==> src/rtl/hdlverifier_capture_jtag_readout_if.sv <==
// Register bus, serial read path and capture-buffer read port between the JTAG
// capture core/buffer (master side) and the readout block (slave side).
interface hdlverifier_capture_jtag_readout_if #(
  parameter int DATA_WIDTH = 32,
  parameter int ADDR_WIDTH = 10
);
  logic [4:0]            reg_addr;
  logic [31:0]           reg_wdata;
  logic                  reg_write;
  logic [31:0]           reg_rdata;
  logic                  shift_out_state;
  logic                  shift_out_en;
  logic                  shift_out_data;
  logic                  mem_rd_en;
  logic [ADDR_WIDTH-1:0] mem_raddr;
  logic [DATA_WIDTH-1:0] mem_rdata;
  logic                  capture_done;
  logic                  capture_arm;

  modport master (
    output reg_addr, reg_wdata, reg_write, shift_out_state, shift_out_en,
           mem_rdata, capture_done,
    input  reg_rdata, shift_out_data, mem_rd_en, mem_raddr, capture_arm
  );

  modport slave (
    input  reg_addr, reg_wdata, reg_write, shift_out_state, shift_out_en,
           mem_rdata, capture_done,
    output reg_rdata, shift_out_data, mem_rd_en, mem_raddr, capture_arm
  );
endinterface

==> src/rtl/hdlverifier_capture_jtag_readout.sv <==
// JTAG capture readout: small register file plus a prefetching word-to-serial
// streamer that feeds capture-buffer words LSB-first to the core's data-read path.
module hdlverifier_capture_jtag_readout #(
  parameter int          DATA_WIDTH = 32,
  parameter int          ADDR_WIDTH = 10,
  parameter logic [31:0] VERSION    = 32'h0001_0000
) (
  input logic                           tck,
  input logic                           reset_n,
  hdlverifier_capture_jtag_readout_if.slave bus
);

  localparam int                CNT_W    = $clog2(DATA_WIDTH);
  localparam logic [CNT_W-1:0]  LAST_BIT = CNT_W'(DATA_WIDTH - 1);

  typedef enum logic [2:0] {
    S_IDLE,
    S_FETCH0,
    S_WAIT0,
    S_PRIME,
    S_STREAM
  } state_t;

  state_t                state, state_nxt;

  logic [ADDR_WIDTH-1:0] rd_start;
  logic [15:0]           rd_len;
  logic                  underrun;
  logic                  arm_q;

  logic                  sos_q;
  logic [ADDR_WIDTH-1:0] ptr;
  logic [15:0]           left;
  logic                  fetch;
  logic                  data_vld_q;
  logic                  refill_q;
  logic [DATA_WIDTH-1:0] shreg;
  logic [DATA_WIDTH-1:0] nxt;
  logic                  nxt_vld;
  logic [CNT_W-1:0]      bitcnt;

  logic                  ctrl_wr;
  logic                  start_cmd;
  logic                  underrun_evt;
  logic                  unused_wdata;

  assign ctrl_wr      = bus.reg_write && (bus.reg_addr == 5'd1);
  assign start_cmd    = (state == S_IDLE) && (state_nxt == S_FETCH0);
  assign underrun_evt = bus.shift_out_en &&
                        (state inside {S_FETCH0, S_WAIT0, S_PRIME});
  assign unused_wdata = ^bus.reg_wdata[31:16];

  assign bus.mem_rd_en      = fetch;
  assign bus.mem_raddr      = ptr;
  assign bus.shift_out_data = shreg[0];
  assign bus.capture_arm    = arm_q;

  // NOTE: every path assigns reg_rdata before the case, so no latch is inferred.
  always_comb begin
    bus.reg_rdata = '0;
    case (bus.reg_addr)
      5'd0:    bus.reg_rdata = VERSION;
      5'd2:    bus.reg_rdata = {30'd0, underrun, bus.capture_done};
      5'd3:    bus.reg_rdata = 32'(rd_start);
      5'd4:    bus.reg_rdata = {16'd0, rd_len};
      default: bus.reg_rdata = '0;
    endcase
  end

  // Dropping shift_out_state aborts from any state; fetches are gated by left
  // so the read strobe never fires once the command's words are exhausted.
  always_comb begin
    state_nxt = state;
    fetch     = 1'b0;
    if (!bus.shift_out_state) begin
      state_nxt = S_IDLE;
    end else begin
      case (state)
        S_IDLE:   if (!sos_q) state_nxt = S_FETCH0;
        S_FETCH0: begin
          fetch     = (left != '0);
          state_nxt = S_WAIT0;
        end
        S_WAIT0:  state_nxt = S_PRIME;
        S_PRIME:  begin
          fetch     = (left != '0);
          state_nxt = S_STREAM;
        end
        S_STREAM: fetch = refill_q && (left != '0);
        default:  state_nxt = S_IDLE;
      endcase
    end
  end

  // NOTE: all flops use non-blocking assignments so each sees pre-edge values.
  always_ff @(posedge tck or negedge reset_n) begin
    if (!reset_n) begin
      state <= S_IDLE;
    end else begin
      state <= state_nxt;
    end
  end

  always_ff @(posedge tck or negedge reset_n) begin
    if (!reset_n) begin
      rd_start <= '0;
      rd_len   <= '0;
      underrun <= 1'b0;
      arm_q    <= 1'b0;
    end else begin
      arm_q <= ctrl_wr && bus.reg_wdata[0];
      if (underrun_evt) begin
        underrun <= 1'b1;
      end else if (ctrl_wr && bus.reg_wdata[1]) begin
        underrun <= 1'b0;
      end
      if (bus.reg_write && (bus.reg_addr == 5'd3)) rd_start <= bus.reg_wdata[ADDR_WIDTH-1:0];
      if (bus.reg_write && (bus.reg_addr == 5'd4)) rd_len   <= bus.reg_wdata[15:0];
    end
  end

  // Buffer data is valid the cycle after a fetch; it always lands in nxt first,
  // and PRIME or a word boundary moves it into the shift register.
  always_ff @(posedge tck or negedge reset_n) begin
    if (!reset_n) begin
      sos_q      <= 1'b0;
      ptr        <= '0;
      left       <= '0;
      data_vld_q <= 1'b0;
      refill_q   <= 1'b0;
      shreg      <= '0;
      nxt        <= '0;
      nxt_vld    <= 1'b0;
      bitcnt     <= '0;
    end else begin
      sos_q      <= bus.shift_out_state;
      data_vld_q <= fetch;
      refill_q   <= 1'b0;

      if (start_cmd) begin
        ptr  <= rd_start;
        left <= rd_len;
      end else if (fetch) begin
        ptr  <= ptr + 1'b1;
        left <= left - 1'b1;
      end

      if (!bus.shift_out_state) begin
        shreg   <= '0;
        nxt     <= '0;
        nxt_vld <= 1'b0;
        bitcnt  <= '0;
      end else begin
        if (state == S_PRIME) begin
          shreg   <= nxt_vld ? nxt : '0;
          nxt_vld <= 1'b0;
          bitcnt  <= '0;
        end else if ((state == S_STREAM) && bus.shift_out_en) begin
          if (bitcnt == LAST_BIT) begin
            shreg    <= nxt_vld ? nxt : '0;
            nxt_vld  <= 1'b0;
            bitcnt   <= '0;
            refill_q <= 1'b1;
          end else begin
            shreg  <= {1'b0, shreg[DATA_WIDTH-1:1]};
            bitcnt <= bitcnt + 1'b1;
          end
        end
        if (data_vld_q) begin
          nxt     <= bus.mem_rdata;
          nxt_vld <= 1'b1;
        end
      end
    end
  end

endmodule

==> src/flat_wrapper.sv <==
// flat-port wrapper written by rule: the top's interface ports become plain ports
module hdlverifier_capture_jtag_readout_flat 
#(
  parameter int          DATA_WIDTH = 32,
  parameter int          ADDR_WIDTH = 10,
  parameter logic [31:0] VERSION    = 32'h0001_0000
)
  (tck, reset_n, bus_reg_addr, bus_reg_wdata, bus_reg_write, bus_shift_out_state, bus_shift_out_en, bus_mem_rdata, bus_capture_done, bus_reg_rdata, bus_shift_out_data, bus_mem_rd_en, bus_mem_raddr, bus_capture_arm);
  hdlverifier_capture_jtag_readout_if #(.DATA_WIDTH(DATA_WIDTH), .ADDR_WIDTH(ADDR_WIDTH)) bus_i ();
  input logic tck;
  input logic reset_n;
  input wire logic [$bits(bus_i.reg_addr)-1:0] bus_reg_addr;
  input wire logic [$bits(bus_i.reg_wdata)-1:0] bus_reg_wdata;
  input wire logic [$bits(bus_i.reg_write)-1:0] bus_reg_write;
  input wire logic [$bits(bus_i.shift_out_state)-1:0] bus_shift_out_state;
  input wire logic [$bits(bus_i.shift_out_en)-1:0] bus_shift_out_en;
  input wire logic [$bits(bus_i.mem_rdata)-1:0] bus_mem_rdata;
  input wire logic [$bits(bus_i.capture_done)-1:0] bus_capture_done;
  output wire logic [$bits(bus_i.reg_rdata)-1:0] bus_reg_rdata;
  output wire logic [$bits(bus_i.shift_out_data)-1:0] bus_shift_out_data;
  output wire logic [$bits(bus_i.mem_rd_en)-1:0] bus_mem_rd_en;
  output wire logic [$bits(bus_i.mem_raddr)-1:0] bus_mem_raddr;
  output wire logic [$bits(bus_i.capture_arm)-1:0] bus_capture_arm;
  assign bus_i.reg_addr = bus_reg_addr;
  assign bus_i.reg_wdata = bus_reg_wdata;
  assign bus_i.reg_write = bus_reg_write;
  assign bus_i.shift_out_state = bus_shift_out_state;
  assign bus_i.shift_out_en = bus_shift_out_en;
  assign bus_i.mem_rdata = bus_mem_rdata;
  assign bus_i.capture_done = bus_capture_done;
  assign bus_reg_rdata = bus_i.reg_rdata;
  assign bus_shift_out_data = bus_i.shift_out_data;
  assign bus_mem_rd_en = bus_i.mem_rd_en;
  assign bus_mem_raddr = bus_i.mem_raddr;
  assign bus_capture_arm = bus_i.capture_arm;
  hdlverifier_capture_jtag_readout #(.DATA_WIDTH(DATA_WIDTH), .ADDR_WIDTH(ADDR_WIDTH), .VERSION(VERSION)) u_core (.tck(tck), .reset_n(reset_n), .bus(bus_i));
endmodule
==> config.mk <==
export PLATFORM = asap7
export DESIGN_NAME = hdlverifier_capture_jtag_readout_flat
export DESIGN_NICKNAME = d
export VERILOG_FILES = /design/src/rtl/hdlverifier_capture_jtag_readout_if.sv /design/src/rtl/hdlverifier_capture_jtag_readout.sv /design/src/flat_wrapper.sv
export SDC_FILE = /design/constraint.sdc
export NUM_CORES = 1
export LEC_CHECK = 0
export BUFFER_PORTS_ARGS = -buffer_cell BUFx4_ASAP7_75t_R
export CAP_MARGIN = 30
export CORE_UTILIZATION = 61
export CORNER = WC
export DETAILED_ROUTE_END_ITERATION = 7
export PLACE_DENSITY = 0.86
export SLEW_MARGIN = 25
export SYNTH_ARGS = -nofsm -noshare
export SYNTH_HDL_FRONTEND = slang
export SYNTH_SLANG_ARGS = --single-unit
==> constraint.sdc <==
# times in ps, capacitances in fF
create_clock -name tck -period 1300 [get_ports tck]
set_clock_uncertainty 15 [all_clocks]
set_input_delay 130 -clock tck [delete_from_list [all_inputs] [get_ports tck]]
set_output_delay 130 -clock tck [all_outputs]
set_load 1 [all_outputs]
==> asap7_excerpts/config.mk <==
# From asap7/config.mk (excerpt)
# A value set with ?= is a default, which the design's own settings replace.
export DONT_USE_CELLS          = *x1p*_ASAP7* *xp*_ASAP7*
export DONT_USE_CELLS          += SDF* ICG*
export IO_PLACER_H             ?= M4
export IO_PLACER_V             ?= M5
export PLACE_DENSITY ?= 0.60
export MIN_ROUTING_LAYER       ?= M2
export MIN_CLK_ROUTING_LAYER   ?= M4
export MAX_ROUTING_LAYER       ?= M7
==> asap7_excerpts/tech.lef <==
# From asap7/lef/asap7_tech_1x_201209.lef (excerpt)
LAYER M1
  TYPE ROUTING ;
  DIRECTION VERTICAL ;
  PITCH 0.036 ;
  WIDTH 0.018 ;
END M1
LAYER M2
  TYPE ROUTING ;
  DIRECTION HORIZONTAL ;
  WIDTH 0.018 ;
  PITCH 0.045 0.036 ;
END M2
LAYER M3
  TYPE ROUTING ;
  DIRECTION VERTICAL ;
  PITCH 0.036 ;
  WIDTH 0.018 ;
END M3
LAYER M4
  TYPE ROUTING ;
  DIRECTION HORIZONTAL ;
  PITCH 0.048 ;
  WIDTH 0.024 ;
END M4
LAYER M5
  TYPE ROUTING ;
  DIRECTION VERTICAL ;
  PITCH 0.048 ;
  WIDTH 0.024 ;
END M5
LAYER M6
  TYPE ROUTING ;
  DIRECTION HORIZONTAL ;
  PITCH 0.064 ;
  WIDTH 0.032 ;
END M6
LAYER M7
  TYPE ROUTING ;
  DIRECTION VERTICAL ;
  PITCH 0.064 ;
  WIDTH 0.032 ;
  TYPE ROUTING ;
  DIRECTION VERTICAL ;
END M7
# From asap7/lef/asap7sc7p5t_28_R_1x_220121a.lef (excerpt)
SITE asap7sc7p5t
  CLASS CORE ;
  SIZE 0.054 BY 0.270 ;
END asap7sc7p5t
==> asap7_excerpts/setRC.tcl <==
# From asap7/setRC.tcl (excerpt)
# Resistance in kohm and capacitance in fF, per um of wire. Final timing uses extracted values instead.
set_layer_rc -layer M2 -resistance 4.62311E-02 -capacitance 1.84542E-01
set_layer_rc -layer M3 -resistance 3.63251E-02 -capacitance 1.53955E-01
set_layer_rc -layer M4 -resistance 2.03083E-02 -capacitance 1.89434E-01
set_layer_rc -layer M5 -resistance 1.93005E-02 -capacitance 1.71593E-01
set_layer_rc -layer M6 -resistance 1.18619E-02 -capacitance 1.76146E-01
set_layer_rc -layer M7 -resistance 1.25311E-02 -capacitance 1.47030E-01
set_wire_rc -signal -resistance 3.23151E-02 -capacitance 1.73323E-01
set_wire_rc -clock -resistance 5.13971E-02 -capacitance 1.44549E-01
==> asap7_excerpts/cells.lib <==
/* Parts of the Liberty data used for synthesis and timing (excerpt, values as in the source).
   Cells: for some kinds of gate, the type with the most instances after synthesis (run 1). It also
   covers part of the worst setup path after layout (run 1). Some of that path's arcs have their
   delay table, in full. Further tables are examples, with their first few index points only. All
   files have the units and conditions of the first. Everything else is left out. */
/* asap7/lib/NLDM/asap7sc7p5t_INVBUF_RVT_SS_nldm_220122.lib.gz */
library (asap7sc7p5t_INVBUF_RVT_SS_nldm_211120) {
  delay_model : table_lookup;
  capacitive_load_unit (1,ff);
  leakage_power_unit : "1pW";
  time_unit : "1ps";
  voltage_unit : "1V";
  input_threshold_pct_fall : 50;
  input_threshold_pct_rise : 50;
  nom_temperature : 100;
  nom_voltage : 0.63;
  output_threshold_pct_fall : 50;
  output_threshold_pct_rise : 50;
  slew_lower_threshold_pct_fall : 10;
  slew_lower_threshold_pct_rise : 10;
  slew_upper_threshold_pct_fall : 90;
  slew_upper_threshold_pct_rise : 90;
  operating_conditions (PVT_0P63V_100C) {
    process : 1;
    temperature : 100;
    voltage : 0.63;
  }
  lu_table_template (delay_template_7x7_x1) {
    variable_1 : input_net_transition;
    variable_2 : total_output_net_capacitance;
  }
  cell (INVx1_ASAP7_75t_R) {
    area : 0.04374;
    leakage_power () {
      value : 707.158;
    }
    pin (Y) {
      direction : output;
      function : "!A";
      max_capacitance : 46.08;
    }
    pin (A) {
      direction : input;
      capacitance : 0.578766;
    }
  }
  cell (INVx2_ASAP7_75t_R) {
    area : 0.05832;
    pin (Y) {
      direction : output;
      function : "!A";
      max_capacitance : 92.16;
      timing () {
        related_pin : "A";
        timing_sense : negative_unate;
        timing_type : combinational;
        cell_fall (delay_template_7x7_x1) {
          index_1 ("5, 10, 20, 40, 80, 160, 320");
          index_2 ("1.44, 2.88, 5.76, 11.52, 23.04, 46.08, 92.16");
          values ( \
            "7.64839, 11.1772, 18.1694, 32.1173, 59.9632, 115.725, 227.122", \
            "9.46342, 13.0007, 20.0403, 33.9318, 61.8148, 117.44, 228.859", \
            "12.669, 16.7959, 23.8112, 37.7325, 65.6073, 121.241, 232.515", \
            "17.0873, 22.8326, 31.5101, 45.5291, 73.4547, 129.268, 240.304", \
            "23.0666, 31.2309, 43.3065, 60.842, 88.9141, 143.928, 254.577", \
            "31.041, 42.288, 59.2652, 84.1483, 119.386, 175.811, 286.956", \
            "41.5641, 57.5085, 81.2322, 115.708, 165.692, 236.708, 349.171" \
          );
        }
      }
    }
    pin (A) {
      direction : input;
      capacitance : 1.10936;
    }
  }
}
/* asap7/lib/NLDM/asap7sc7p5t_SEQ_RVT_SS_nldm_220123.lib */
library (asap7sc7p5t_SEQ_RVT_SS_nldm_220123) {
  lu_table_template (delay_template_7x7) {
    variable_1 : input_net_transition;
    variable_2 : total_output_net_capacitance;
  }
  power_lut_template (passive_power_template_7x1) {
    variable_1 : input_transition_time;
  }
  cell (DFFASRHQNx1_ASAP7_75t_R) {
    area : 0.37908;
    leakage_power () {
      value : 4004.39;
    }
    pin (QN) {
      direction : output;
      function : "IQN";
      max_capacitance : 46.08;
      timing () {
        related_pin : "CLK";
        timing_sense : non_unate;
        timing_type : rising_edge;
        cell_rise (delay_template_7x7) {
          index_1 ("5, 10, 20, 40, 80, 160, 320");
          index_2 ("0.72, 1.44, 2.88, 5.76, 11.52, 23.04, 46.08");
          values ( \
            "75.4111, 83.5419, 97.0244, 119.339, 158.132, 232.379, 380.235", \
            "77.2531, 85.3986, 98.8772, 121.191, 159.987, 234.236, 382.081", \
            "80.9714, 89.1247, 102.605, 124.919, 163.711, 237.961, 385.814", \
            "87.9139, 96.0466, 109.524, 131.846, 170.7, 245.036, 392.446", \
            "98.813, 106.946, 120.426, 142.748, 181.592, 255.913, 403.476", \
            "114.235, 122.371, 135.837, 158.144, 196.988, 271.286, 418.959", \
            "135.732, 143.872, 157.338, 179.663, 218.5, 292.651, 440.443" \
          );
        }
      }
    }
    pin (CLK) {
      direction : input;
      capacitance : 0.433982;
      internal_power () {
        when : "(!D * !RESETN * !SETN * !QN)";
        rise_power (passive_power_template_7x1) {
          index_1 ("5, 10, 20");
          values ( \
            "0.212268, 0.210696, 0.208206" \
          );
        }
      }
    }
    pin (D) {
      direction : input;
      capacitance : 0.527811;
    }
    pin (RESETN) {
      direction : input;
      capacitance : 0.704025;
    }
    pin (SETN) {
      direction : input;
      capacitance : 1.02641;
    }
    ff (IQN,IQNN) {
      clear : "!SETN";
      clocked_on : "CLK";
      next_state : "!D";
      preset : "!RESETN";
    }
  }
}
/* asap7/lib/NLDM/asap7sc7p5t_SIMPLE_RVT_SS_nldm_211120.lib.gz */
library (asap7sc7p5t_SIMPLE_RVT_SS_nldm_211120) {
  lu_table_template (delay_template_7x7_x1) {
    variable_1 : input_net_transition;
    variable_2 : total_output_net_capacitance;
  }
  power_lut_template (power_template_7x7_x1) {
    variable_1 : input_transition_time;
    variable_2 : total_output_net_capacitance;
  }
  cell (NAND2x1_ASAP7_75t_R) {
    area : 0.08748;
    leakage_power () {
      value : 1019.9;
    }
    pin (Y) {
      direction : output;
      function : "(!A) + (!B)";
      max_capacitance : 46.08;
      internal_power () {
        related_pin : "B";
        rise_power (power_template_7x7_x1) {
          index_1 ("5, 10");
          index_2 ("0.72, 1.44, 2.88");
          values ( \
            "0.154834, 0.159677, 0.1632", \
            "0.148475, 0.154539, 0.158739" \
          );
        }
      }
    }
    pin (A) {
      direction : input;
      capacitance : 0.924899;
    }
    pin (B) {
      direction : input;
      capacitance : 0.924444;
    }
  }
  cell (OR3x2_ASAP7_75t_R) {
    area : 0.10206;
    pin (Y) {
      direction : output;
      function : "(A) + (B) + (C)";
      max_capacitance : 92.16;
      timing () {
        related_pin : "C";
        timing_sense : positive_unate;
        timing_type : combinational;
        cell_rise (delay_template_7x7_x1) {
          index_1 ("5, 10, 20, 40, 80, 160, 320");
          index_2 ("1.44, 2.88, 5.76, 11.52, 23.04, 46.08, 92.16");
          values ( \
            "23.2836, 28.5539, 38.179, 56.8727, 93.8949, 167.757, 315.317", \
            "25.0373, 30.2509, 39.8945, 58.6036, 95.6604, 169.52, 317.091", \
            "28.8027, 33.9953, 43.6296, 62.3555, 99.4145, 173.28, 320.857", \
            "35.7237, 40.8909, 50.5149, 69.2507, 106.324, 180.211, 327.797", \
            "45.6803, 51.0223, 60.7352, 79.4262, 116.511, 190.396, 337.997", \
            "59.4615, 65.0903, 74.6134, 93.571, 130.603, 204.598, 352.089", \
            "77.6029, 83.8754, 94.0496, 112.696, 149.959, 224.207, 371.98" \
          );
        }
      }
    }
    pin (A) {
      direction : input;
      capacitance : 0.54974;
    }
    pin (B) {
      direction : input;
      capacitance : 0.50876;
    }
    pin (C) {
      direction : input;
      capacitance : 0.538296;
    }
  }
}
The excerpt's cells in the synthesized netlist (run 1):

Cells by type
* DFFASRHQNx1: number 130, area 49.280 um^2
* NAND2x1: number 61, area 5.336 um^2
* INVx1: number 53, area 2.318 um^2
* OR3x2: number 1, area 0.102 um^2
* INVx2: number 1, area 0.058 um^2
* other types (33): number 437, area 44.979 um^2
* total: number 683, area 102.075 um^2

Worst setup path after layout (run 1), arc by arc:

Loads are pin plus wire capacitance. Wire resistance can move a delay away from a plain table lookup.

* kind: register to output
* launch clock arrival: 123.7 ps

Arc by arc
* DFFASRHQNx1: timing arc CLK->QN, edge in and out rise->rise, input wire delay 0.0 ps, input transition 22.7 ps, load capacitance 4.84 fF, cell delay 118.5 ps, arrival at the output 242.2 ps
* AND4x1: timing arc A->Y, edge in and out rise->rise, input wire delay 0.2 ps, input transition 92.1 ps, load capacitance 3.68 fF, cell delay 83.2 ps, arrival at the output 325.6 ps
* AND5x1: timing arc B->Y, edge in and out rise->rise, input wire delay 0.7 ps, input transition 66.4 ps, load capacitance 0.80 fF, cell delay 68.4 ps, arrival at the output 394.7 ps
* OR3x2: timing arc C->Y, edge in and out rise->rise, input wire delay 0.1 ps, input transition 26.6 ps, load capacitance 15.52 fF, cell delay 75.2 ps, arrival at the output 469.9 ps
* INVx2: timing arc A->Y, edge in and out rise->fall, input wire delay 1.2 ps, input transition 122.8 ps, load capacitance 17.80 fF, cell delay 86.4 ps, arrival at the output 557.5 ps
* BUFx4: timing arc A->Y, edge in and out fall->fall, input wire delay 8.5 ps, input transition 124.4 ps, load capacitance 1.28 fF, cell delay 74.0 ps, arrival at the output 640.0 ps

* data arrival time: 640.2 ps
* data required time: 1155.0 ps
* path slack: 514.8 ps

==> results.txt, run 1 <==
- Each instance of the synthesized netlist takes up on average between 0.1 and 0.15 µm².
* NumNets Final: between 900 and 1,000
* Number of setup violations in the final report: 0
- For this design, the slowest cell found on the critical path is DFFASRHQNx1_ASAP7_75t_R.
- The cell sitting at the root of the clock tree is a BUFx4_ASAP7_75t_R.
* Unrepaired setup endpoints after global routing: no
* Synthesis-to-finish area growth: 20.54%
- # diodes: 0
- Netlist area before placement: between 100 and 150 µm²
* Leakage power of the design: ~1300 nW
* Worst setup EP type: output pin
- Of the total synthesized cell area, the portion taken by XOR and XNOR cells is 0.003142.
* Share of flip-flops with an asynchronous set or reset: 1.000
- The share of total power dissipated in the clock network is 0.391.
* Count of distinct cell types in the synthesized netlist: 38
- For this run, the number of Yosys warnings is 1.
* Upper clock frequency limit: approximately 1300 MHz
- In this run the number of H-tree levels came out at 4.
- Kind of path behind the tightest hold check: input pin to async pin
* CP Max Fanout: 22
- Largest delay share family, worst path: simple AND/OR/NAND/NOR gates
- Most frequently used cell type in the post-synthesis netlist: DFFASRHQNx1_ASAP7_75t_R
- The filler cells instantiated in the layout total 776.
- Global router's overall resource usage: 0.1135
- Setup TNS: 0 ps
- For the worst setup path, the data required time is 1155 ps.
- The die is around 15 µm tall.
- Sum of internal, switching and leakage power: roughly 0.27 mW
- Summed over all layers, the global routing overflow is 0.
* Maximum number of pins on one net before global-route repair: 80
- 120 I/O pins were placed.
* First-pass iteration count of the detailed router: 4
- STA classifies the critical path startpoint as a flip-flop.
* Largest family of logic cells by synthesized area: compound AO/OA/AOI/OAI gates
- In the routed design, unresolved DRC markers number 0.
* Total wire length: approximately 2000 µm
- M4 track utilization from global routing: 0.03440
- Number of max-cap violations: 0
* Crit path time final: ~790 ps
- Normalized max-slew margin: 0.3032
* Critical path class: flip-flop to output pin
- The number of setup buffers added after CTS is 0.
- The internal power of the cells totals 0.1830 mW.
* Max stage delay on crit path: ~120 ps
* Via/cell ratio: 7.318
* Mean routed wirelength per cell: a little over 2 µm
- Number of global-route vias before repair: 6,949
- Register share of total power: 0.384
- Initial core utilization: 0.6233
* First-pass GRT wire length: roughly 3400 µm
* Worst skew pair latency: about 120 ps
- Power density over the cells: 2172 mW/mm²
* Number of slew-limit violations in the final report: 0
* GRT Max-Usage Layer: M2
- Clock tree sinks: between 100 and 150
- Status: finished clean
- In the global route stage, M2 resource usage came out at 0.2565.
- Clock-pin slew was measured on the worst setup and hold paths at roughly 23 ps.
- The core region is 163.8 µm².
- The congestion estimate from routability-driven global placement came to ~0.57.
* Final antenna-violating net count: 0
- During placement, the flow inserted port buffers numbering 88.
* Logic pwr share: 0.225
* Top FF cell, synth: DFFASRHQNx1_ASAP7_75t_R
* List of cells traversed by the critical path: AND4x1, AND5x1, OR3x2, INVx2, BUFx4
- The share of the synthesized area in compound gates (AO/OA/AOI/OAI) was 0.2427.
- Top post-synthesis cells by area: DFFASRHQNx1_ASAP7_75t_R 48%, OAI22x1_ASAP7_75t_R 6.0%, NAND2x1_ASAP7_75t_R 5.2%
* Clock tree from TritonCTS: done
- Maximum clock insertion buffer count: 2
* Fraction of post-synthesis cell area in the top cell type by area: 0.4828
- Fraction of power spent switching nets: 0.3102
* Final worst path period share: 0.6040
* TritonCTS Buffers: 17
- Of the cells placed in the final design, the portion with a size suffix greater than 1 is 0.2840.
- The wire-length estimate of the detail-placed layout is around 1400 µm.
* Cell count after synthesis: about 700
- The biggest area contributor in the post-synthesis netlist is DFFASRHQNx1_ASAP7_75t_R.
- By count the netlist is led by 130 x DFFASRHQNx1_ASAP7_75t_R, 61 x NAND2x1_ASAP7_75t_R, 53 x INVx1_ASAP7_75t_R.
- Detailed routing inserted a total of about 7,300 vias.
- Final-layout worst hold slack: 18.58 ps
- Buffering stage count on the worst path with inverters included: 2
- Data on the critical path arrives at its endpoint at between 600 and 700 ps.
- Adder-cell share of the synthesized area: 0
- Worst VDD drop: 0.9615 mV
- Switching power: approximately 0.083 mW
* Full die area: between 200 and 250 µm²
- M3 Resource Use GR: 0.2310
- Measured on the finished design, the core utilization comes to 0.7513.
* Std cell rows: 47
- Portion of the post-synthesis area used by sequential elements: 0.4828
* Final hold vios: 0
- After synthesis the netlist holds a flip-flop and latch count of 130.
- Count of routing violations after the opening detailed-route iteration: 252
* Transition time at the pin with the least slew margin: between 200 and 250 ps
- Of the total synthesized cell area, the portion taken by AND, OR, NAND and NOR gates is 0.1991.
- Horizontal die dimension: 14.94 µm
-- power groups by stage --
stage	Clock [mW]	Combinational, mW	Sequential, mW
after floorplan	0	0.0454	0.100
after global placement	0	0.0571	0.103
after detailed placement	0	0.0583	0.104
after CTS	0.105	0.0588	0.102
after global routing	0.108	0.0632	0.104
final	0.105	0.0600	0.103
-- kinds of logic (layout without fill, tap and decap cells) --
| family | count (synthesis) | after routing |
|---|---|---|
| compound gates | 208 | 208 |
| simple gates | 225 | 225 |
| flops | 130 | 130 |
| other cells | 2 | 145 |
| buf+inv | 116 | 188 |
| xor+xnor | 2 | 2 |
-- worst paths after layout --
kind,end,slack (ps),from,cells after the start
max,bus_mem_rd_en,515,u_core.left[0],5
max in group asynchronous,u_core.rd_len[9],1101,reset_n,4
min reg2reg,u_core.shreg[5],67,u_core.shreg[5],1
min in group tck,u_core.rd_len[14],33,bus_reg_wdata[14],2
max reg2reg,u_core.shreg[5],640,u_core.state[2],6
min,u_core.nxt[24],19,reset_n,2
-- timing repair --
item	in CTS	in global routing
gates resized for setup	0	0
hold endpoints to repair	0	21
hold buffers	0	1
-- sequential cells by signal (all words and copies together) (netlist names) --
register                count
u_core.nxt_vld              1
u_core.sos_q                1
u_core.left                16
u_core.state                3
u_core.bitcnt               5
u_core.rd_len              16
u_core.shreg               32
u_core.rd_start            10
u_core.nxt                 32
u_core.data_vld_q           1
u_core.bus.mem_raddr       10
u_core.refill_q             1
u_core.bus.capture_arm      1
u_core.underrun             1
-- layout make-up --
class / instances / area, µm² / share of cell area
Tap cell: 94 / 2.741 / 0.02228
Tie cell: 145 / 6.342 / 0.05155
Timing Repair Buffer: 102 / 11.11 / 0.09030
Multi-Input combinational cell: 435 / 45.43 / 0.3692
Clock buffer: 28 / 5.424 / 0.04408
Sequential cell: 130 / 49.28 / 0.4005
Clock inverter: 4 / 0.3062 / 0.002488
Inverter: 54 / 2.406 / 0.01955
-- worst register-to-register path: stages, from the launching register on --
cell and delay (ps):
DFFASRHQNx1_ASAP7_75t_R 145, INVx1_ASAP7_75t_R 42, OR3x1_ASAP7_75t_R 65, AND2x2_ASAP7_75t_R 56, NAND2x1_ASAP7_75t_R 114, BUFx2_ASAP7_75t_R 155, OAI22x1_ASAP7_75t_R 54
-- cells in the final DEF, fill, tap and decap left out, types with 2 or more instances in the layout --
master                   instances
OR4x1_ASAP7_75t_R                3
AOI211x1_ASAP7_75t_R             3
OA211x2_ASAP7_75t_R             11
BUFx16f_ASAP7_75t_R              2
AND3x1_ASAP7_75t_R              19
OAI21x1_ASAP7_75t_R             40
AND2x2_ASAP7_75t_R              39
BUFx4_ASAP7_75t_R               88
AND5x1_ASAP7_75t_R               5
BUFx8_ASAP7_75t_R                2
AO32x1_ASAP7_75t_R               7
BUFx12f_ASAP7_75t_R              2
OR2x2_ASAP7_75t_R                5
DFFASRHQNx1_ASAP7_75t_R        130
BUFx2_ASAP7_75t_R                8
TIELOx1_ASAP7_75t_R             15
AND4x1_ASAP7_75t_R               8
BUFx10_ASAP7_75t_R              25
TIEHIx1_ASAP7_75t_R            130
OA21x2_ASAP7_75t_R              51
INVx1_ASAP7_75t_R               52
OR5x1_ASAP7_75t_R                7
AO21x1_ASAP7_75t_R              29
OR3x1_ASAP7_75t_R               40
AOI21x1_ASAP7_75t_R              3
NAND2x1_ASAP7_75t_R             61
INVx3_ASAP7_75t_R                4
NOR2x1_ASAP7_75t_R              35
AOI221x1_ASAP7_75t_R             2
AOI22x1_ASAP7_75t_R              3
OA22x2_ASAP7_75t_R               6
AO22x1_ASAP7_75t_R               2
AO221x1_ASAP7_75t_R              7
OAI22x1_ASAP7_75t_R             42
-- through the flow --
stage / cell area, µm² / instances / worst slack [ps]
final: 123.0 / 992 / 514.8
after detailed placement: 116.1 / 955 / 609.0
after global routing: 123.0 / 992 / 488.4
after floorplan: 108.3 / 826 / 813.6
after global placement: 115.7 / 953 / 617.8
after CTS: 121.8 / 987 / 522.5
-- routing by layer --
metal  share of wire  wire (µm)
M4              0.11        222
M7                 0          0
M5             0.032         65
M3              0.52       1061
M2              0.34        694
M6                 0          0
Note: power is estimated with default switching activity, not from simulation.
==> run 2, diff against run 1 <==
--- a/config.mk
+++ b/config.mk
@@ -7,10 +7,10 @@
 export LEC_CHECK = 0
 export BUFFER_PORTS_ARGS = -buffer_cell BUFx4_ASAP7_75t_R
 export CAP_MARGIN = 30
-export CORE_UTILIZATION = 61
+export CORE_UTILIZATION = 58
 export CORNER = WC
 export DETAILED_ROUTE_END_ITERATION = 7
-export PLACE_DENSITY = 0.86
+export PLACE_DENSITY = 0.82
 export SLEW_MARGIN = 25
 export SYNTH_ARGS = -nofsm -noshare
 export SYNTH_HDL_FRONTEND = slang
==> constraint.sdc (replaced) <==
# times in ps, capacitances in fF
create_clock -name tck -period 790 [get_ports tck]
set_clock_uncertainty 15 [all_clocks]
set_input_delay 79 -clock tck [delete_from_list [all_inputs] [get_ports tck]]
set_output_delay 79 -clock tck [all_outputs]
set_load 1 [all_outputs]
==> run 2 against run 1 <==
Flip-flop and latch count did not move. Power rose by 64%. Die area rose by 4.5%. Register-to-register slack got worse by 430 ps. Global-route usage fell by 0.27 points. Core utilization fell by 2.9 points. Largest power group unchanged. First-iteration DRC count fell by 4.0%. Worst hold slack got worse by 8.7 ps. Wire length rose by 0.29%. Largest cell class unchanged. Clock power rose by 63%. Cell area rose by 0.64%.
==> results.txt, run 2 (same netlist as run 1, synthesis figures left out) <==
* First-pass GRT wire length: 3347 µm
- For this block, the routed nets add up to ~2000 µm of wire.
- Dividing the final minimum period by the clock period gives 0.9222.
- Y dimension of the die: 15.27 µm
* Horizontal die dimension: between 15 and 20 µm
- Global router's overall resource usage: 0.1108
- Switching power: roughly 0.14 mW
* Std cell rows: between 40 and 50
- The longest clock path from root to sink contains 2 buffers.
* Instance area after placement: around 120 µm²
- The share of total power dissipated in combinational logic is 0.226.
* M4 track utilization from global routing: 0.03693
- Entering global routing, the biggest net connects 70 pins.
* Post-CTS setup buffer count: 0
* Critical path data required time: 696 ps
- Origin of the worst min-delay path: bus_reg_wdata[10]
- After detailed placement, the design holds a cell count of about 960.
* Hold Crit Endpoint: u_core.rd_len[10]
- First-pass iteration count of the detailed router: 4
- The detailed router placed 7,342 vias in this run.
* Fraction of final layout cells sized beyond drive strength 1: 0.2988
- The max-slew violation count was 0.
* Worst VDD drop: approximately 1.7 mV
* Worst reg2reg path depth: 6
- Unrepaired setup endpoints after global routing: no
- The path class of the tightest hold or removal check is input pin to flip-flop.
- The clock drives 130 sinks.
- Full die area: 233.1 µm²
- In the global route stage, M2 resource usage came out at 0.2452.
- Global placement routability congestion: 0.5499
- For the final routed database, the setup TNS stands at 0 ps.
- The largest registers in the layout are u_core.nxt: 32 flops, u_core.shreg: 32 flops.
- The kind of cell with the highest combined delay along the critical path is simple AND/OR/NAND/NOR gates.
- For this design the ratio of total power to cell area is ~3500 mW/mm².
- After global routing, the most crowded layer is M2.
- After detailed routing, the average wire length per cell comes to a little over 2 µm.
- The HPWL after detailed placement is 1419 µm.
- Post-route cell area: ~120 µm²
* # diodes: 0
- Timing analysis after detailed placement gives a worst setup slack of 199.6 ps.
* Final-layout fill cell count: 849
- The number of hold violations in the final report was 0.
- Registers take 49.28 µm².
- Static timing analysis puts the maximum clock frequency at 1373 MHz.
- Final-layout worst hold slack: approximately 9.8 ps
- Cell count of the worst hold path: 3
- The critical path goes through AND4x1, AND5x1, OR3x2, INVx2, BUFx4.
- Count of routing violations after the opening detailed-route iteration: between 200 and 250
* Final design utilization: 0.7222
- The net count of the finished layout is ~980.
* Normalized max-slew margin: 0.2815
* Number of remaining DRC errors: 0
* Worst skew pair latency: ~120 ps
- Clock-pin slew was measured on the worst setup and hold paths at 22 ps.
* Leakage power of the design: 1320 nW
* Internal power: 0.3006 mW
- Commonest cells after routing, fill and taps aside: 130 x DFFASRHQNx1_ASAP7_75t_R, 130 x TIEHIx1_ASAP7_75t_R, 88 x BUFx4_ASAP7_75t_R
- Number of placed I/O pins: 120
* Launching element type of the critical path: flip-flop
- For this run, the slowest stage of the critical path takes around 120 ps.
* Minimum setup slack among reg-to-reg paths: a little over 200 ps
- Setup violations remaining at the end of the flow were counted as 0.
- The worst setup path is of the flip-flop to output pin kind.
- In this run the critical register-to-register path is captured at u_core.left[3].
- Residual overflow from global routing: 0
- The detail route stage leaves a number of antenna-violating nets equal to 0.
* Area of the core: approximately 170 µm²
- Sum of internal, switching and leakage power: between 0.4 and 0.5 mW
- For the worst setup path, the data arrival time is 635 ps.
- The via count of the first global-routing pass came to about 6,900.
- Fraction of power spent switching nets: 0.3116
- The share of total power dissipated in sequential elements is 0.384.
* Crit path time final: around 730 ps
- H-tree level count: 4
- For this configuration, the core starts out at a cell density of 0.5953.
- TritonCTS built the clock tree.
- The number of buffers and inverters on the critical path is 2.
* Critical-path top delay cell: DFFASRHQNx1_ASAP7_75t_R
* PortBufs: 88
- After layout, the worst setup slack is roughly 60 ps.
* CP Max Fanout: 22
* Synthesis-to-finish area growth: 21.31%
* Transition time at the pin with the least slew margin: about 230 ps
- Launch point of the worst reg-to-reg path: u_core.left[0]
- Via/cell ratio: 7.248
* Resized cells post-CTS: 0
- In the final layout, the multi-input gates occupy approximately 45 µm².
* TritonCTS Buffers: 17
* Worst setup EP type: output pin
* Share of power burned in the clock network: 0.390
- M3 Resource Use GR: 0.2323
* Non-filler instance count after layout: about 1,000
- Max-cap violations in this run came to 0.
- The flow ran to the end, and the final reports show no timing, DRC or antenna violations.
* Clock Root Buffer: BUFx4_ASAP7_75t_R
run 2: cell types whose count changed in the layout (fill, tap and decap cells not counted), moves of 2 or more:
cell / previous run / this run
BUFx16f_ASAP7_75t_R: 2 / 0
BUFx12f_ASAP7_75t_R: 2 / 0
BUFx10_ASAP7_75t_R: 25 / 23
BUFx6f_ASAP7_75t_R: 1 / 5
BUFx2_ASAP7_75t_R: 8 / 27
BUFx5_ASAP7_75t_R: 1 / 3
run 2: worst max-delay path by stage:
stage,startpoint,end,depth (start not counted)
CTS,u_core.left[0],bus_mem_rd_en,5
detailed placement,u_core.left[0],bus_mem_rd_en,5
floorplan,u_core.left[0],u_core.bus.mem_raddr[4],7
global route,u_core.left[0],bus_mem_rd_en,5
global placement,u_core.left[0],bus_mem_rd_en,5
finish,u_core.left[0],bus_mem_rd_en,5
run 2: worst reg2reg max path, delay by kind of cell (launching register included):
family | cells | stage delay [ps]
simple gates | 3 | 231
flops | 1 | 118
compound gates | 2 | 96
buf+inv | 1 | 88
run 2: what timing repair did:
action / CTS / global route
setup endpoints to repair: 0 / 0
endpoints found under the hold margin: 91 / 0
hold buffers: 22 / 0
run 2: per-layer routing:
layer | wire length (µm) | part of all wire
M4 | 246 | 0.12
M6 | 0 | 0
M7 | 0 | 0
M3 | 1087 | 0.53
M5 | 52 | 0.025
M2 | 664 | 0.32
run 2: area by class of cell:
type | count | area share
Sequential cell | 130 | 0.3980
Multi-Input combinational cell | 435 | 0.3669
Timing Repair Buffer | 121 | 0.09573
Tie cell | 145 | 0.05122
Clock buffer | 28 | 0.04357
Tap cell | 96 | 0.02261
Inverter | 54 | 0.01943
Clock inverter | 4 | 0.002590
run 2: power groups by stage:
stage               Sequential, mW  Clock [mW]  Combinational [mW]
floorplan                    0.165           0              0.0743
global placement             0.169           0              0.0937
detailed placement           0.170           0              0.0962
CTS                          0.168       0.172              0.0985
global route                 0.170       0.178               0.104
finish                       0.168       0.171              0.0991
==> run 3, diff against run 2 <==
--- a/config.mk
+++ b/config.mk
@@ -7,10 +7,11 @@
 export LEC_CHECK = 0
 export BUFFER_PORTS_ARGS = -buffer_cell BUFx4_ASAP7_75t_R
 export CAP_MARGIN = 30
-export CORE_UTILIZATION = 58
+export CORE_UTILIZATION = 59
 export CORNER = WC
+export CTS_BUF_LIST = BUFx4_ASAP7_75t_R
 export DETAILED_ROUTE_END_ITERATION = 7
-export PLACE_DENSITY = 0.82
+export PLACE_DENSITY = 0.83
 export SLEW_MARGIN = 25
 export SYNTH_ARGS = -nofsm -noshare
 export SYNTH_HDL_FRONTEND = slang
==> run 3 against run 2 <==
Via count is essentially flat. Largest cell class unchanged. Wire length decreased by 1.3%. Cell area is 2.6% lower. Critical path depth did not move. Core utilization down 1.3 points. Power decreased by 18%. Clock power shrank 45%. Maximum frequency rose by 1.6%. Sequential share of layout area rose by 1.1 points.
==> results.txt, run 3 (same netlist as run 1, synthesis figures left out) <==
- The worst register-to-register path begins at u_core.left[0].
- For the pin with the worst max-slew slack, the measured transition is between 200 and 250 ps.
- In this run the tightest slew margin relative to its limit is 0.2906.
* Worst setup EP type: output pin
- Biggest regs: u_core.nxt: 32 flops, u_core.shreg: 32 flops
- On the critical path, the stage with the largest delay is an instance of DFFASRHQNx1_ASAP7_75t_R.
- Final antenna-violating net count: 0
- Leakage power of the design: around 1200 nW
- Routed vias: approximately 7,300
- Across the run, the number of max-cap violations was 0.
- Setup TNS: 0 ps
* Final-layout fill cell count: slightly above 800
- After the first detailed-routing iteration, the DRC count stood at roughly 210.
* Storage cell area: roughly 49 µm²
* Endpoint arrival time on the critical path: ~620 ps
- Sum of internal, switching and leakage power: 0.3592 mW
* Residual overflow from global routing: 0
* List of cells traversed by the critical path: AND4x1, AND5x1, OR3x2, INVx2, BUFx4
* Upper clock frequency limit: between 1000 and 1500 MHz
* Synthesis-to-finish area growth: 18.17%
* Fraction of final layout cells sized beyond drive strength 1: 0.2965
- Final HPWL from detailed placement: ~1400 µm
- The clock passes through at most 2 buffers.
- First-pass GRT wire length: approximately 3300 µm
- Global router's overall resource usage: 0.1111
- The count of buffers added on input and output ports is 88.
- For this run, the slowest stage of the critical path takes ~120 ps.
- STA classifies the critical path startpoint as a flip-flop.
- Number of remaining DRC errors: 0
- In this run the standard cell core region covers approximately 170 µm².
- In this run the power density over the cells is between 2000 and 3000 mW/mm².
- TritonCTS Buffers: 17
- # diodes: 0
- Wires add up to 2023 µm.
- 120 I/O pins were placed.
* Crit path time final: ~720 ps
* Critical path data required time: approximately 700 ps
* Post-CTS setup buffer count: 0
* Clock tree sinks: between 100 and 150
- Number of global-route vias before repair: around 7,000
* Multi-input combinational cell area: 45.43 µm²
* Y dimension of the die: between 15 and 20 µm
- Full die area: 229.6 µm²
- In this run the most critical hold path is launched from bus_shift_out_state.
- Setup ws final: 73.16 ps
* Worst VDD drop: approximately 1.2 mV
* Critical path startpoint: u_core.left[0]
- The initial utilization of the core area, before any placement, comes to 0.6002.
- Before antenna repair, the detailed router went through 4 iterations.
- The setup path with the least slack is of type flip-flop to output pin.
- Worst skew pair latency: 112 ps
- Setup violations remaining at the end of the flow were counted as 0.
* Clock Root Buffer: BUFx4_ASAP7_75t_R
* Std cell rows: between 40 and 50
* Horizontal die dimension: approximately 15 µm
- Entering global routing, the biggest net connects 69 pins.
* Status: finished clean
* Post-CTS clock slew at the launch and capture registers of the worst setup and hold paths: approximately 32 ps
* Final worst path period share: 0.9074
- After detailed routing, the average wire length per cell comes to 2.003 µm.
- Kind of path behind the tightest hold check: input pin to flip-flop
- Pre-CTS setup slack: around 200 ps
- Clock tree from TritonCTS: done
- Via/cell ratio: about 7.3
- The max-slew violation count was 0.
- NumNets Final: slightly below 1,000
* Unrepaired setup endpoints after global routing: no
- CP Max Fanout: 22
- Leaving out fill and tap cells, the most frequent cells in the layout are 130 x DFFASRHQNx1_ASAP7_75t_R, 130 x TIEHIx1_ASAP7_75t_R, 106 x BUFx4_ASAP7_75t_R.
- H-tree level count: 4
- The number of hold violations in the final report is 0.
* Global placement routability congestion: approximately 0.57
==> run 3: cell types whose count changed in the layout (fill, tap and decap cells not counted), moves of 2 or more <==
cell	previous run	this run
BUFx4_ASAP7_75t_R	88	106
BUFx8_ASAP7_75t_R	3	0
BUFx6f_ASAP7_75t_R	5	3
INVx2_ASAP7_75t_R	1	10
BUFx10_ASAP7_75t_R	23	0
BUFx2_ASAP7_75t_R	27	23
==> run 3: report_power, final <==
part	switching [mW]	internal (mW)	total (mW)
Combinational	0.0481	0.0493	0.0983
Clock	0.0554	0.0378	0.0932
Sequential	0.0281	0.139	0.168
Total	0.132	0.226	0.359
==> run 3: worst max-delay path: cells and delay by family, from the launching register on <==
kind / cells / cell delay [ps]
buffers and inverters: 2 / 160
DFF: 1 / 124
and+or+nand+nor: 3 / 226
==> run 3: area by class of cell <==
cell class / count / area share
Clock inverter: 13 / 0.007253
Tap cell: 96 / 0.02321
Timing Repair Buffer: 118 / 0.09573
Sequential cell: 130 / 0.4086
Tie cell: 145 / 0.05258
Inverter: 54 / 0.01994
Clock buffer: 19 / 0.01608
Multi-Input combinational cell: 435 / 0.3766
==> run 3: stage by stage <==
stage	util	hold WS [ps]	instance area, µm²	std cells
3_5_place_dp	0.6830	66.93	116.2	957
5_1_grt	0.7093	0.1325	120.6	1010
3_3_place_gp	0.6813	66.03	115.9	955
2_1_floorplan	-	35.75	108.3	826
4_1_cts	0.7073	3.256	120.3	1007
6_report	0.7093	5.390	120.6	1010
==> run 3: worst paths after layout <==
check,to,slack [ps],cells past startpoint
setup / recovery,bus_mem_rd_en,73,5
hold / removal,u_core.sos_q,5,1
setup reg to reg,u_core.left[1],206,6
hold reg to reg,u_core.shreg[6],67,1
max in group asynchronous,u_core.state[2],502,4
min in group asynchronous,u_core.nxt[25],22,3
==> run 3: what timing repair did <==
action / CTS / global route
hold buffers: 18 / 1
endpoints found under the hold margin: 95 / 4
resized for setup: 0 / 0
==> run 3: per-layer routing <==
layer	global-route usage	wire [µm]
M2	0.2472	668
M3	0.2270	1031
M4	0.03761	248
M5	0.03429	75
M6	0	0
M7	0	0
